--- src/rtl/pipe_pkg.sv ---
// Shared types and defaults for the skid-buffered pipeline stage.
// Holds the occupancy state encoding and the default payload/counter widths.
package pipe_pkg;

  localparam int DEFAULT_DATA_W = 73;
  localparam int DEFAULT_CNT_W  = 16;

  typedef enum logic [1:0] {
    EMPTY = 2'd0,
    ONE   = 2'd1,
    FULL  = 2'd2
  } state_e;

  function automatic logic [1:0] occupancy_of(state_e s);
    case (s)
      EMPTY:   return 2'd0;
      ONE:     return 2'd1;
      FULL:    return 2'd2;
      default: return 2'd0;
    endcase
  endfunction

endpackage

--- src/rtl/pipe_skid_stage_if.sv ---
// Upstream/downstream valid-ready handshake of the skid stage.
// The stage itself is the slave; the producer/consumer side is the master.
interface pipe_skid_stage_if
  import pipe_pkg::*;
#(
  parameter int DATA_W = DEFAULT_DATA_W
);

  logic              in_valid_i;
  logic              in_ready_o;
  logic [DATA_W-1:0] in_data_i;
  logic              out_valid_o;
  logic              out_ready_i;
  logic [DATA_W-1:0] out_data_o;

  modport master (
    output in_valid_i,
    output in_data_i,
    output out_ready_i,
    input  in_ready_o,
    input  out_valid_o,
    input  out_data_o
  );

  modport slave (
    input  in_valid_i,
    input  in_data_i,
    input  out_ready_i,
    output in_ready_o,
    output out_valid_o,
    output out_data_o
  );

endinterface

--- src/rtl/sat_counter.sv ---
// Saturating up-counter: counts cycles with inc_i high and sticks at all-ones.
module sat_counter
  import pipe_pkg::*;
#(
  parameter int W = DEFAULT_CNT_W
) (
  input  logic         clk_i,
  input  logic         rst_n_i,
  input  logic         inc_i,
  output logic [W-1:0] cnt_o
);

  logic [W-1:0] cnt_reg;
  logic [W-1:0] cnt_next;

  always_comb begin
    cnt_next = cnt_reg;
    if (inc_i && (cnt_reg != {W{1'b1}})) begin
      cnt_next = cnt_reg + W'(1);
    end
  end

  always_ff @(posedge clk_i or negedge rst_n_i) begin
    if (!rst_n_i) begin
      cnt_reg <= '0;
    end else begin
      cnt_reg <= cnt_next;
    end
  end

  assign cnt_o = cnt_reg;

endmodule

--- src/rtl/pipe_skid_stage.sv ---
// Two-entry skid stage (main + skid register) with registered ready, flush
// and a saturating count of downstream stall cycles.
module pipe_skid_stage
  import pipe_pkg::*;
#(
  parameter int DATA_W = DEFAULT_DATA_W,
  parameter int CNT_W  = DEFAULT_CNT_W
) (
  input  logic                clk_i,
  input  logic                rst_n_i,
  input  logic                flush_i,
  pipe_skid_stage_if.slave    bus,
  output logic [1:0]          occupancy_o,
  output logic [CNT_W-1:0]    stall_cnt_o
);

  state_e            state_reg;
  state_e            state_next;
  logic [DATA_W-1:0] main_reg;
  logic [DATA_W-1:0] skid_reg;

  logic in_ready;
  logic out_valid;
  logic accept;
  logic fire;
  logic load_main;
  logic load_skid;
  logic move_skid;
  logic stall_inc;

  // ready/valid are pure state decodes, so no input reaches them combinationally
  assign accept = bus.in_valid_i & in_ready;
  assign fire   = out_valid & bus.out_ready_i;

  always_ff @(posedge clk_i or negedge rst_n_i) begin
    if (!rst_n_i) begin
      state_reg <= EMPTY;
    end else begin
      state_reg <= state_next;
    end
  end

  always_comb begin
    state_next = state_reg;
    load_main  = 1'b0;
    load_skid  = 1'b0;
    move_skid  = 1'b0;
    if (flush_i) begin
      state_next = EMPTY;
    end else begin
      case (state_reg)
        EMPTY: begin
          if (accept) begin
            load_main  = 1'b1;
            state_next = ONE;
          end
        end
        ONE: begin
          if (accept && fire) begin
            load_main  = 1'b1;
          end else if (accept) begin
            load_skid  = 1'b1;
            state_next = FULL;
          end else if (fire) begin
            state_next = EMPTY;
          end
        end
        FULL: begin
          if (fire) begin
            move_skid  = 1'b1;
            state_next = ONE;
          end
        end
        default: state_next = EMPTY;
      endcase
    end
  end

  always_comb begin
    in_ready    = (state_reg != FULL);
    out_valid   = (state_reg != EMPTY);
    occupancy_o = occupancy_of(state_reg);
  end

  // Payload registers keep their contents across a flush; only the state empties.
  always_ff @(posedge clk_i or negedge rst_n_i) begin
    if (!rst_n_i) begin
      main_reg <= '0;
      skid_reg <= '0;
    end else begin
      if (load_main) begin
        main_reg <= bus.in_data_i;
      end else if (move_skid) begin
        main_reg <= skid_reg;
      end
      if (load_skid) begin
        skid_reg <= bus.in_data_i;
      end
    end
  end

  assign bus.in_ready_o  = in_ready;
  assign bus.out_valid_o = out_valid;
  assign bus.out_data_o  = main_reg;

  assign stall_inc = out_valid & ~bus.out_ready_i;

  sat_counter #(
    .W (CNT_W)
  ) u_stall_cnt (
    .clk_i   (clk_i),
    .rst_n_i (rst_n_i),
    .inc_i   (stall_inc),
    .cnt_o   (stall_cnt_o)
  );

endmodule

--- src/flat_wrapper.sv ---
// flat-port wrapper written by rule: the top's interface ports become plain ports
module pipe_skid_stage_flat import pipe_pkg::*;
#(
  parameter int DATA_W = DEFAULT_DATA_W,
  parameter int CNT_W  = DEFAULT_CNT_W
)
  (clk_i, rst_n_i, flush_i, occupancy_o, stall_cnt_o, bus_in_valid_i, bus_in_data_i, bus_out_ready_i, bus_in_ready_o, bus_out_valid_o, bus_out_data_o);
  pipe_skid_stage_if #(.DATA_W(DATA_W)) bus_i ();
  input  logic clk_i;
  input  logic rst_n_i;
  input  logic flush_i;
  output logic [1:0] occupancy_o;
  output logic [CNT_W-1:0] stall_cnt_o;
  input wire logic [$bits(bus_i.in_valid_i)-1:0] bus_in_valid_i;
  input wire logic [$bits(bus_i.in_data_i)-1:0] bus_in_data_i;
  input wire logic [$bits(bus_i.out_ready_i)-1:0] bus_out_ready_i;
  output wire logic [$bits(bus_i.in_ready_o)-1:0] bus_in_ready_o;
  output wire logic [$bits(bus_i.out_valid_o)-1:0] bus_out_valid_o;
  output wire logic [$bits(bus_i.out_data_o)-1:0] bus_out_data_o;
  assign bus_i.in_valid_i = bus_in_valid_i;
  assign bus_i.in_data_i = bus_in_data_i;
  assign bus_i.out_ready_i = bus_out_ready_i;
  assign bus_in_ready_o = bus_i.in_ready_o;
  assign bus_out_valid_o = bus_i.out_valid_o;
  assign bus_out_data_o = bus_i.out_data_o;
  pipe_skid_stage #(.DATA_W(DATA_W), .CNT_W(CNT_W)) u_core (.clk_i(clk_i), .rst_n_i(rst_n_i), .flush_i(flush_i), .bus(bus_i), .occupancy_o(occupancy_o), .stall_cnt_o(stall_cnt_o));
endmodule
--- config.mk ---
export PLATFORM = ihp-sg13g2
export DESIGN_NAME = pipe_skid_stage_flat
export DESIGN_NICKNAME = d
export VERILOG_FILES = /design/src/rtl/pipe_pkg.sv /design/src/rtl/pipe_skid_stage_if.sv /design/src/rtl/sat_counter.sv /design/src/rtl/pipe_skid_stage.sv /design/src/flat_wrapper.sv
export SDC_FILE = /design/constraint.sdc
export NUM_CORES = 1
export LEC_CHECK = 0
export BUFFER_PORTS_ARGS = -buffer_cell sg13g2_buf_2
export CORE_ASPECT_RATIO = 2
export CORE_MARGIN = 17
export CORE_UTILIZATION = 49
export DETAILED_ROUTE_END_ITERATION = 10
export PLACE_DENSITY_LB_ADDON = 0.08
export SYNTH_ARGS = -nofsm -noshare
export SYNTH_HDL_FRONTEND = slang
export SYNTH_SLANG_ARGS = --single-unit
--- constraint.sdc ---
create_clock -name clk_i -period 1.1 [get_ports clk_i]
set_input_delay 0.11 -clock clk_i [delete_from_list [all_inputs] [get_ports clk_i]]
set_output_delay 0.11 -clock clk_i [all_outputs]
set_load 0.01 [all_outputs]
==> results.py, run 1 <==
metrics = {
    "power_and_ir_drop": {
        "fin_total_pwr_mw": 20.3,
        "p_int_mw": 16.3,
        "power_frac_clock": 0.310,
        "ir_drop_uv": 15800,
        "comb_power_share": 0.176,
        "pwr-share-seq": 0.514,
        "power_density_nw_per_um2": 973,
        "switchingPower_mw": 3.99,
        "switching_share": 0.196,
        "leakagePower_nw": 630,
    },
    "sta": {
        "drv_fanout": 1,
        "finalHoldViolations": 0,
        "setup_tns_ns": -0.467,
        "finalSetupViolations": 19,
        "worst_slew_pin_slew_ns": 0.238,
        "rsz0062_at_grt": "true",
        "clock_skew_ns": 0.00830,
        "max_freq_mhz": 868,
        "period_minus_slack_ns": 1.15,
        "setup_ws_ns": -0.0520,
        "timing.final.crit_share": 1.05,
        "slew_viol_final": 0,
        "slew_headroom": 0.905,
    },
    "grt": {
        "grt_max_degree": 17,
        "grt.overflow.total": 0,
        "grt_pass1_wl_mm": 44.9,
        "antenna_found_initial": 0,
        "grt_pass1_vias": 6566,
        "track_usage": 0.0962,
    },
    "cts": {
        "cts_root_buf": "buf_8",
        "clock_latency_ns": 0.37,
        "cts_made_buffers": 49,
        "path_clk_slew_ns": 0.03,
        "tritoncts": "done",
        "h-tree-depth": 5,
        "clk_path_buf_depth": 3,
        "cts.sinks": 164,
    },
    "routing": {
        "ant_nets": 0,
        "dr.pass1.iters": 4,
        "drt_iter0_markers": 274,
        "detail_route.wirelength_mm": 30.2,
        "avgViaCountPerCell": 5.76,
        "drc": 0,
        "routedWlPerCell_um": 28.8,
        "vias": 6043,
    },
    "worst_setup_path": {
        "r2r_slack_ns": -0.05,
        "r2r-end": "u_core.bus.out_data_o[4]",
        "crit_path_start_kind": "flop",
        "critical_path_required_ns": 1.33,
        "end_kind": "flop",
        "worst-setup-path-type": "flop to flop",
        "critPathMaxFanout": 5,
        "reg2reg_depth": 8,
        "worstReg2RegStart": "u_core.state_reg[1]",
        "crit_arrival_ns": 1.39,
    },
    "layout": {
        "nets": 1125,
        "fill_cells": 957,
        "drive_above_1_share": 0.448,
        "antenna_cells": 0,
        "syn2layout_area_growth_pct": 56.9,
    },
    "synthesis": {
        "synth_area_per_cell_sq_um": 20.8,
        "syn_area_sq_um": 13300,
        "ys_ff_latch": 164,
        "synth.top_cell.area_share": 0.604,
        "ys_seq_area_frac": 0.604,
        "yosys_warnings": 1,
        "synthCells": 639,
        "synth_area_leader_cell": "dfrbpq_1",
        "ys_types": 26,
        "synth_common_cells": "164 x dfrbpq_1, 149 x a21oi_1, 77 x nor2_1, 77 x nor2b_1, 73 x mux2_1",
        "synthTopCellsByArea": "dfrbpq_1 60%, a21oi_1 10%, mux2_1 10%, nor2b_1 5.2%, nor2_1 4.2%",
        "synth_nets": 717,
        "synth.most_common_cell": "dfrbpq_1",
        "synth_ff_type": "dfrbpq_1",
    },
    "die": {
        "num_rows": 61,
        "coreArea_sq_um": 26800,
        "die_w_um": 151,
        "tapCellCount": 0,
        "start_util": 0.497,
        "fp.dieH_um": 267,
        "die_area_sq_um": 40200,
        "pin_count": 171,
    },
    "status": {
        "status": "finished, violations left",
        "failed_checks": "fanout limit, setup timing",
    },
    "worst_hold_path": {
        "hold_path_end": "u_core.state_reg[0]",
        "min_path_type": "input port to flop",
        "holdPathStages": 4,
        "hold_start": "bus_in_valid_i",
    },
    "placement": {
        "place_hpwl_mm": 20.4,
        "dp_slack_ns": -0.234,
        "gp_congestion": 0.527,
        "port_buffers": 170,
    },
    "run": {
        "maxCapViolCount": 0,
    },
}
cells by family after synthesis:
group / after synthesis / synth area share
simple gates: 188 / 0.122
buf+inv: 48 / 0.0551
mux: 73 / 0.0995
flops: 164 / 0.604
compound gates: 152 / 0.104
xor+xnor: 14 / 0.0153
critical path, cell delays in order, from the launching register on:
cell	delay, ns
dfrbpq_2	0.19
nand2b_2	0.12
nor3_2	0.15
buf_8	0.14
buf_16	0.08
buf_2	0.09
nor2b_1	0.05
a21oi_1	0.10
a21oi_1	0.09
power groups by stage:
stage          Sequential, mW  Combinational, mW  Clock, mW
3_5_place_dp             10.4               2.75          0
5_1_grt                  10.5               3.85       6.63
4_1_cts                  10.4               3.25       6.35
2_1_floorplan            10.4               1.41          0
6_report                 10.4               3.57       6.30
3_3_place_gp             10.4               2.68          0
stage by stage:
stage          instances  instance area [sq um]  hold WS, ns  utilization
4_1_cts             1039                  19800      0.00282        0.739
3_5_place_dp         894                  15900        0.291        0.594
2_1_floorplan        639                  13300        0.166            -
6_report            1050                  20900       0.0486        0.779
5_1_grt             1050                  20900       0.0226        0.779
3_3_place_gp         893                  15900        0.275        0.594
how the worst max path moves through the flow:
stage	depth (start not counted)	from	slack [ns]	endpoint
after floorplan	6	u_core.u_stall_cnt.cnt_o[0]	-0.02	u_core.u_stall_cnt.cnt_o[12]
after global placement	7	u_core.state_reg[1]	-0.03	u_core.bus.out_data_o[45]
after detailed placement	6	u_core.state_reg[1]	-0.23	u_core.skid_reg[64]
after CTS	8	u_core.state_reg[1]	-0.06	u_core.bus.out_data_o[71]
after global routing	8	u_core.state_reg[1]	-0.13	u_core.bus.out_data_o[4]
final	8	u_core.state_reg[1]	-0.05	u_core.bus.out_data_o[4]
layer usage:
metal	GRT usage	routed length [um]	vias to the layer above	share of wire
Metal5	0	0	-	0
Metal4	0	518	0	0.017
Metal3	0.144	12400	94	0.41
Metal2	0.249	17300	2791	0.57
Metal1	-	-	3158	-
cells in the final DEF, fill, tap and decap left out, drive strengths merged:
cell type / netlist / final
and2: 3 / 3
buf: 46 / 378
and4: 4 / 4
nor2: 77 / 77
nand3: 5 / 5
or2: 2 / 2
dlygate4sd3: 0 / 75
o21ai: 1 / 1
mux2: 73 / 73
inv: 2 / 6
nand4: 8 / 8
nand2: 4 / 4
dfrbpq: 164 / 164
xnor2: 14 / 14
and3: 3 / 3
nor2b: 77 / 77
a21o: 2 / 2
nor3: 3 / 3
nand2b: 2 / 2
a21oi: 149 / 149
what timing repair did:
| action | in CTS | in global routing |
|---|---|---|
| hold endpoints to repair | 147 | 1 |
| endpoints found under the setup margin | 105 | 158 |
| resized for setup | 133 | 116 |
| pin swaps | 12 | 20 |
| hold buffers | 74 | 1 |
| setup buffers | 17 | 13 |
cell type report:
class,instances,area [sq um],area share
Clock inverter,4,21.8,0.00104
Sequential cell,164,8050,0.386
Timing Repair Buffer,403,6100,0.292
Inverter,2,10.9,0.000522
Clock buffer,50,1510,0.0724
Multi-Input combinational cell,427,5180,0.248
No activity file was read; power rests on OpenSTA's default activity.
==> run 2: changes to the inputs <==
--- a/config.mk
+++ b/config.mk
@@ -5,11 +5,12 @@
 export SDC_FILE = /design/constraint.sdc
 export NUM_CORES = 1
 export LEC_CHECK = 0
-export BUFFER_PORTS_ARGS = -buffer_cell sg13g2_buf_2
+export CAP_MARGIN = 0
 export CORE_ASPECT_RATIO = 2
 export CORE_MARGIN = 17
-export CORE_UTILIZATION = 49
+export CORE_UTILIZATION = 53
 export DETAILED_ROUTE_END_ITERATION = 10
+export DONT_BUFFER_PORTS = 1
 export PLACE_DENSITY_LB_ADDON = 0.08
 export SYNTH_ARGS = -nofsm -noshare
 export SYNTH_HDL_FRONTEND = slang
==> run 2 against run 1 <==
Effect of this change:
- final cell count down 18%
- critical path type unchanged
- critical path depth down 2
- clock skew up 0.0024 ns
- via count down 11%
- sequential share of layout area up 4.0 points
- clock power about the same
- first-iteration DRC count up 0.73%
- the flow finishes with violations (hold timing, fanout limit, setup timing)
- largest cell class unchanged
- combinational power down 25%
- die area down 6.2%
- wire length down 8.1%
- worst hold slack worse by 0.17 ns
==> results.py, run 2 (synthesis results as in run 1) <==
metrics = {
    "layout": {
        "drive_above_1_share": 0.302,
        "nets": 939,
        "design_area_sq_um": 18900,
        "syn2layout_area_growth_pct": 42.1,
        "final_common_cell": "dfrbpq_1",
        "area.sequential_sq_um": 8050,
        "antenna_cells": 0,
        "multi_input_area_sq_um": 5020,
        "final_cell_mix": "154 x dfrbpq_1, 88 x a21oi_1, 77 x dlygate4sd3_1",
        "fill_cells": 844,
    },
    "worst_setup_path": {
        "crit_path_start_kind": "flop",
        "path_buf_inv": 1,
        "critPathMaxStageDelay_ns": 0.20,
        "r2r_slack_ns": -0.06,
        "cp_cell_sequence": "and4_2 > and4_1 > nand4_1 > buf_2 > nand4_1 > xnor2_1",
        "worstReg2RegStart": "u_core.u_stall_cnt.cnt_o[2]",
        "crit_cells": 6,
        "critPathMostFrequentCell": "nand4_1",
        "worst-setup-path-type": "flop to flop",
        "reg2reg_depth": 6,
        "cp_top_family": "simple AND/OR/NAND/NOR gates",
        "r2r-end": "u_core.u_stall_cnt.cnt_o[9]",
        "critical_path_required_ns": 1.33,
        "crit_arrival_ns": 1.39,
        "critPathMaxFanout": 5,
        "cpMaxStageDelayCell": "and4_2",
        "end_kind": "flop",
    },
    "sta": {
        "drv_fanout": 3,
        "timing.final.crit_share": 1.06,
        "setup_tns_ns": -0.570,
        "worst_slew_pin_slew_ns": 0.408,
        "max_freq_mhz": 861,
        "rsz0062_at_grt": "true",
        "hold_ws_ns": -0.126,
        "setup_ws_ns": -0.0614,
        "finalSetupViolations": 46,
        "period_minus_slack_ns": 1.16,
        "clock_skew_ns": 0.0107,
        "slew_headroom": 0.837,
        "slew_viol_final": 0,
        "finalHoldViolations": 116,
    },
    "routing": {
        "drt_iter0_markers": 276,
        "detail_route.wirelength_mm": 27.7,
        "routedWlPerCell_um": 32.1,
        "dr.pass1.iters": 4,
        "vias": 5404,
        "drc": 0,
        "ant_nets": 0,
        "avgViaCountPerCell": 6.25,
    },
    "placement": {
        "gp_congestion": 0.527,
        "place_hpwl_mm": 17.6,
        "post_dp_cell_area_sq_um": 13800,
        "port_buffers": 0,
    },
    "grt": {
        "top_usage_layer": "Metal2",
        "use_metal2": 0.248,
        "grt_pass1_wl_mm": 40.4,
        "use_metal3": 0.142,
        "track_usage": 0.0941,
        "grt_pass1_vias": 5610,
        "grtUsagemetal4": 0,
        "grt_max_degree": 165,
        "grt.overflow.total": 0,
        "antenna_found_initial": 0,
    },
    "die": {
        "pin_count": 171,
        "coreArea_sq_um": 24400,
        "start_util": 0.545,
        "die_w_um": 146,
        "die_area_sq_um": 37700,
        "num_rows": 58,
        "tapCellCount": 0,
        "fp.dieH_um": 258,
    },
    "run": {
        "maxCapViolCount": 0,
    },
    "cts": {
        "tritoncts": "done",
        "cts_made_buffers": 49,
        "path_clk_slew_ns": 0.03,
        "cts.sinks": 164,
        "h-tree-depth": 5,
        "cts_root_buf": "buf_8",
        "clock_latency_ns": 0.37,
        "clk_path_buf_depth": 3,
    },
    "power_and_ir_drop": {
        "ir_drop_uv": 11700,
        "power_density_nw_per_um2": 1040,
        "leakagePower_nw": 580,
    },
    "status": {
        "failed_checks": "hold timing, fanout limit, setup timing",
        "status": "finished, violations left",
    },
    "worst_hold_path": {
        "min_path_type": "input port to async pin",
    },
}
run 2: cell count changes in the layout (fill, tap and decap cells not counted), moves of 3 or more:
cell,change
nor2b_1,-18
a21oi_2,-13
a21oi_1,+13
buf_8,+3
buf_16,-6
nor2b_2,+18
buf_1,-14
buf_2,-174
nor2_2,-39
buf_4,+3
nor2_1,+39
run 2: worst max path at each step:
stage / start / end
final: u_core.u_stall_cnt.cnt_o[2] / u_core.u_stall_cnt.cnt_o[9]
after global routing: u_core.state_reg[1] / u_core.bus.out_data_o[1]
after CTS: u_core.state_reg[1] / u_core.bus.out_data_o[70]
after detailed placement: u_core.state_reg[0] / u_core.skid_reg[16]
after global placement: u_core.state_reg[1] / u_core.bus.out_data_o[17]
after floorplan: u_core.u_stall_cnt.cnt_o[0] / u_core.u_stall_cnt.cnt_o[12]
run 2: routing by layer:
layer | part of all wire | routed length [um] | vias up
Metal2 | 0.57 | 15700 | 2550
Metal1 | - | - | 2789
Metal4 | 0.013 | 355 | 0
Metal5 | 0 | 0 | -
Metal3 | 0.42 | 11700 | 65
run 2: area by class of cell:
type                    count  area share
clock buffers              50      0.0799
clock inverters             4     0.00115
inverters                   2    0.000671
multi-input cells         427       0.265
flip-flops and latches    164       0.426
repair buffers            217       0.227
run 2: through the flow:
stage          instances  worst slack, ns   util  total power, mW
6_report             864          -0.0614  0.775             19.6
2_1_floorplan        639          -0.0162      -             11.8
4_1_cts              850          -0.0509  0.720             19.1
3_5_place_dp         707           -0.334  0.567             12.4
5_1_grt              864           -0.102  0.775             20.3
3_3_place_gp         705          -0.0277  0.566             12.3
run 2: power breakdown:
part	internal (mW)	switching [mW]
registers	9.90	0.706
clock network	4.33	1.99
logic	1.65	1.04
total	15.9	3.74
run 2: repair_timing:
| item | in CTS | in global routing |
|---|---|---|
| resized for setup | 104 | 151 |
| endpoints found under the hold margin | 216 | 38 |
| pin swaps | 30 | 43 |
| setup endpoints to repair | 132 | 159 |
| setup buffers | 15 | 14 |
| hold buffers | 76 | 2 |
==> run 3: changes to the inputs <==
==> constraint.sdc (replaced) <==
create_clock -name clk_i -period 1.45 [get_ports clk_i]
set_input_delay 0.145 -clock clk_i [delete_from_list [all_inputs] [get_ports clk_i]]
set_output_delay 0.145 -clock clk_i [all_outputs]
set_load 0.01 [all_outputs]
==> run 3 against run 2 <==
Effect of this change:
- the flow finishes with violations (hold timing, fanout limit)
- count of clock-buffer cells in the layout decreased by 1
- clock skew decreased by 0.0010 ns
- sequential cell count unchanged
- power decreased by 27%
- wire length decreased by 13%
- largest cell class unchanged
- via count decreased by 7.7%
- final area decreased by 15%
- maximum frequency decreased by 11%
- sequential power decreased by 24%
- global-route usage decreased by 0.62 points
- critical path depth increased by 2
==> results.py, run 3 (synthesis results as in run 1) <==
metrics = {
    "die": {
        "start_util": 0.545,
        "die_w_um": 146,
        "fp.dieH_um": 258,
        "die_area_sq_um": 37700,
        "pin_count": 171,
        "tapCellCount": 0,
        "num_rows": 58,
        "coreArea_sq_um": 24400,
    },
    "grt": {
        "track_usage": 0.0879,
        "grt_pass1_vias": 5280,
        "grt_max_degree": 165,
        "grt.overflow.total": 0,
        "grt_pass1_wl_mm": 37.6,
        "antenna_found_initial": 0,
    },
    "routing": {
        "vias": 4989,
        "dr.pass1.iters": 5,
        "avgViaCountPerCell": 6.19,
        "dr_wl_metal3_mm": 11.0,
        "drt_iter0_markers": 219,
        "ant_nets": 0,
        "wl_metal4_um": 441,
        "top_layer": "Metal5",
        "detail_route.wirelength_mm": 24.0,
        "routedWlPerCell_um": 29.8,
        "drt-metal2-wl_mm": 12.6,
        "drc": 0,
    },
    "worst_setup_path": {
        "reg2reg_depth": 8,
        "worstReg2RegStart": "u_core.state_reg[1]",
        "endpoint": "u_core.bus.out_data_o[69]",
        "critPathMaxStageDelay_ns": 0.20,
        "cp-startpoint": "u_core.state_reg[1]",
        "r2r_slack_ns": 0.15,
        "end_kind": "flop",
        "critPathMaxFanout": 8,
        "crit_path_start_kind": "flop",
        "r2r-end": "u_core.bus.out_data_o[69]",
        "crit_arrival_ns": 1.54,
        "cpMaxStageDelayCell": "dfrbpq_1",
        "critical_path_required_ns": 1.69,
        "cp_cell_sequence": "nand2b_1 > nor3_2 > buf_8 > buf_1 > buf_1 > nor2b_1 > a21oi_1 > a21oi_1",
        "worst-setup-path-type": "flop to flop",
    },
    "sta": {
        "timing.final.crit_share": 0.900,
        "slew_headroom": 0.741,
        "rsz0062_at_grt": "false",
        "finalSetupViolations": 0,
        "worst_slew_pin_slew_ns": 0.649,
        "setup_tns_ns": 0,
        "clock_skew_ns": 0.00967,
        "hold_ws_ns": -0.0887,
        "drv_fanout": 2,
        "slew_viol_final": 0,
        "finalHoldViolations": 116,
        "period_minus_slack_ns": 1.30,
        "max_freq_mhz": 766,
    },
    "placement": {
        "gp_congestion": 0.542,
        "port_buffers": 0,
        "place_hpwl_mm": 16.8,
    },
    "layout": {
        "final_common_cell": "dfrbpq_1",
        "final_cell_mix": "164 x dfrbpq_1, 149 x a21oi_1, 77 x nor2_1, 77 x nor2b_1, 77 x dlygate4sd3_1",
        "antenna_cells": 0,
        "syn2layout_area_growth_pct": 21.2,
        "nets": 882,
        "drive_above_1_share": 0.100,
    },
    "run": {
        "maxCapViolCount": 0,
    },
    "cts": {
        "cts_root_buf": "buf_8",
        "clock_latency_ns": 0.37,
        "tritoncts": "done",
        "cts_resized": 0,
        "cts_made_buffers": 49,
        "cts.sinks": 164,
        "h-tree-depth": 5,
        "path_clk_slew_ns": 0.03,
        "clk_path_buf_depth": 3,
    },
    "status": {
        "failed_checks": "hold timing, fanout limit",
        "status": "finished, violations left",
    },
    "power_and_ir_drop": {
        "ir_drop_uv": 12700,
        "fin_total_pwr_mw": 14.2,
        "power_density_nw_per_um2": 882,
        "leakagePower_nw": 666,
    },
    "worst_hold_path": {
        "min_path_type": "input port to async pin",
    },
}
[run 3: area by class of cell]
class | instances | area [sq um]
fill | 1062 | 8280
clock inverter | 4 | 21.8
sequential | 164 | 8030
timing repair buffer | 160 | 2020
clock buffer | 49 | 1500
multi-input combinational | 427 | 4540
inverter | 2 | 10.9
[run 3: power breakdown]
part | internal (mW) | switching [mW]
Clock | 3.28 | 1.49
Sequential | 7.50 | 0.518
Combinational | 0.877 | 0.572
[run 3: worst max-delay path, delay by kind of cell (launching register included)]
family / cells / cell delay (ns)
AO/OA/AOI/OAI: 2 / 0.17
buffers and inverters: 3 / 0.44
flip-flops: 1 / 0.20
AND/OR/NAND/NOR: 3 / 0.37
[run 3: through the flow]
stage | hold slack, ns | cell area, sq um | utilization | cells | setup WS [ns]
3_5_place_dp | 0.217 | 13300 | 0.547 | 676 | 0.166
6_report | -0.0887 | 16100 | 0.661 | 806 | 0.145
4_1_cts | -0.0719 | 16100 | 0.660 | 805 | 0.134
3_3_place_gp | 0.211 | 13300 | 0.547 | 676 | 0.176
5_1_grt | 0.00757 | 16100 | 0.661 | 806 | 0.0253
2_1_floorplan | 0.201 | 13300 | - | 639 | 0.284
[run 3: worst min path at each step]
stage	slack [ns]	end	from	cells after the start
after detailed placement	0.22	u_core.state_reg[0]	flush_i	1
after CTS	-0.07	u_core.skid_reg[57]	rst_n_i	0
final	-0.09	u_core.skid_reg[48]	rst_n_i	0
after floorplan	0.20	u_core.state_reg[0]	flush_i	1
after global routing	0.008	u_core.bus.out_data_o[46]	rst_n_i	0
after global placement	0.21	u_core.state_reg[0]	flush_i	1
[run 3: metal layers]
metal | track usage | up-vias
Metal1 | - | 2653
Metal3 | 0.140 | 78
Metal2 | 0.220 | 2256
Metal5 | 0 | -
Metal4 | 0.00147 | 2
[run 3: timing repair]
action | in CTS | in global routing
setup buffers | 0 | 0
hold buffers | 76 | 1
endpoints found under the hold margin | 198 | 24
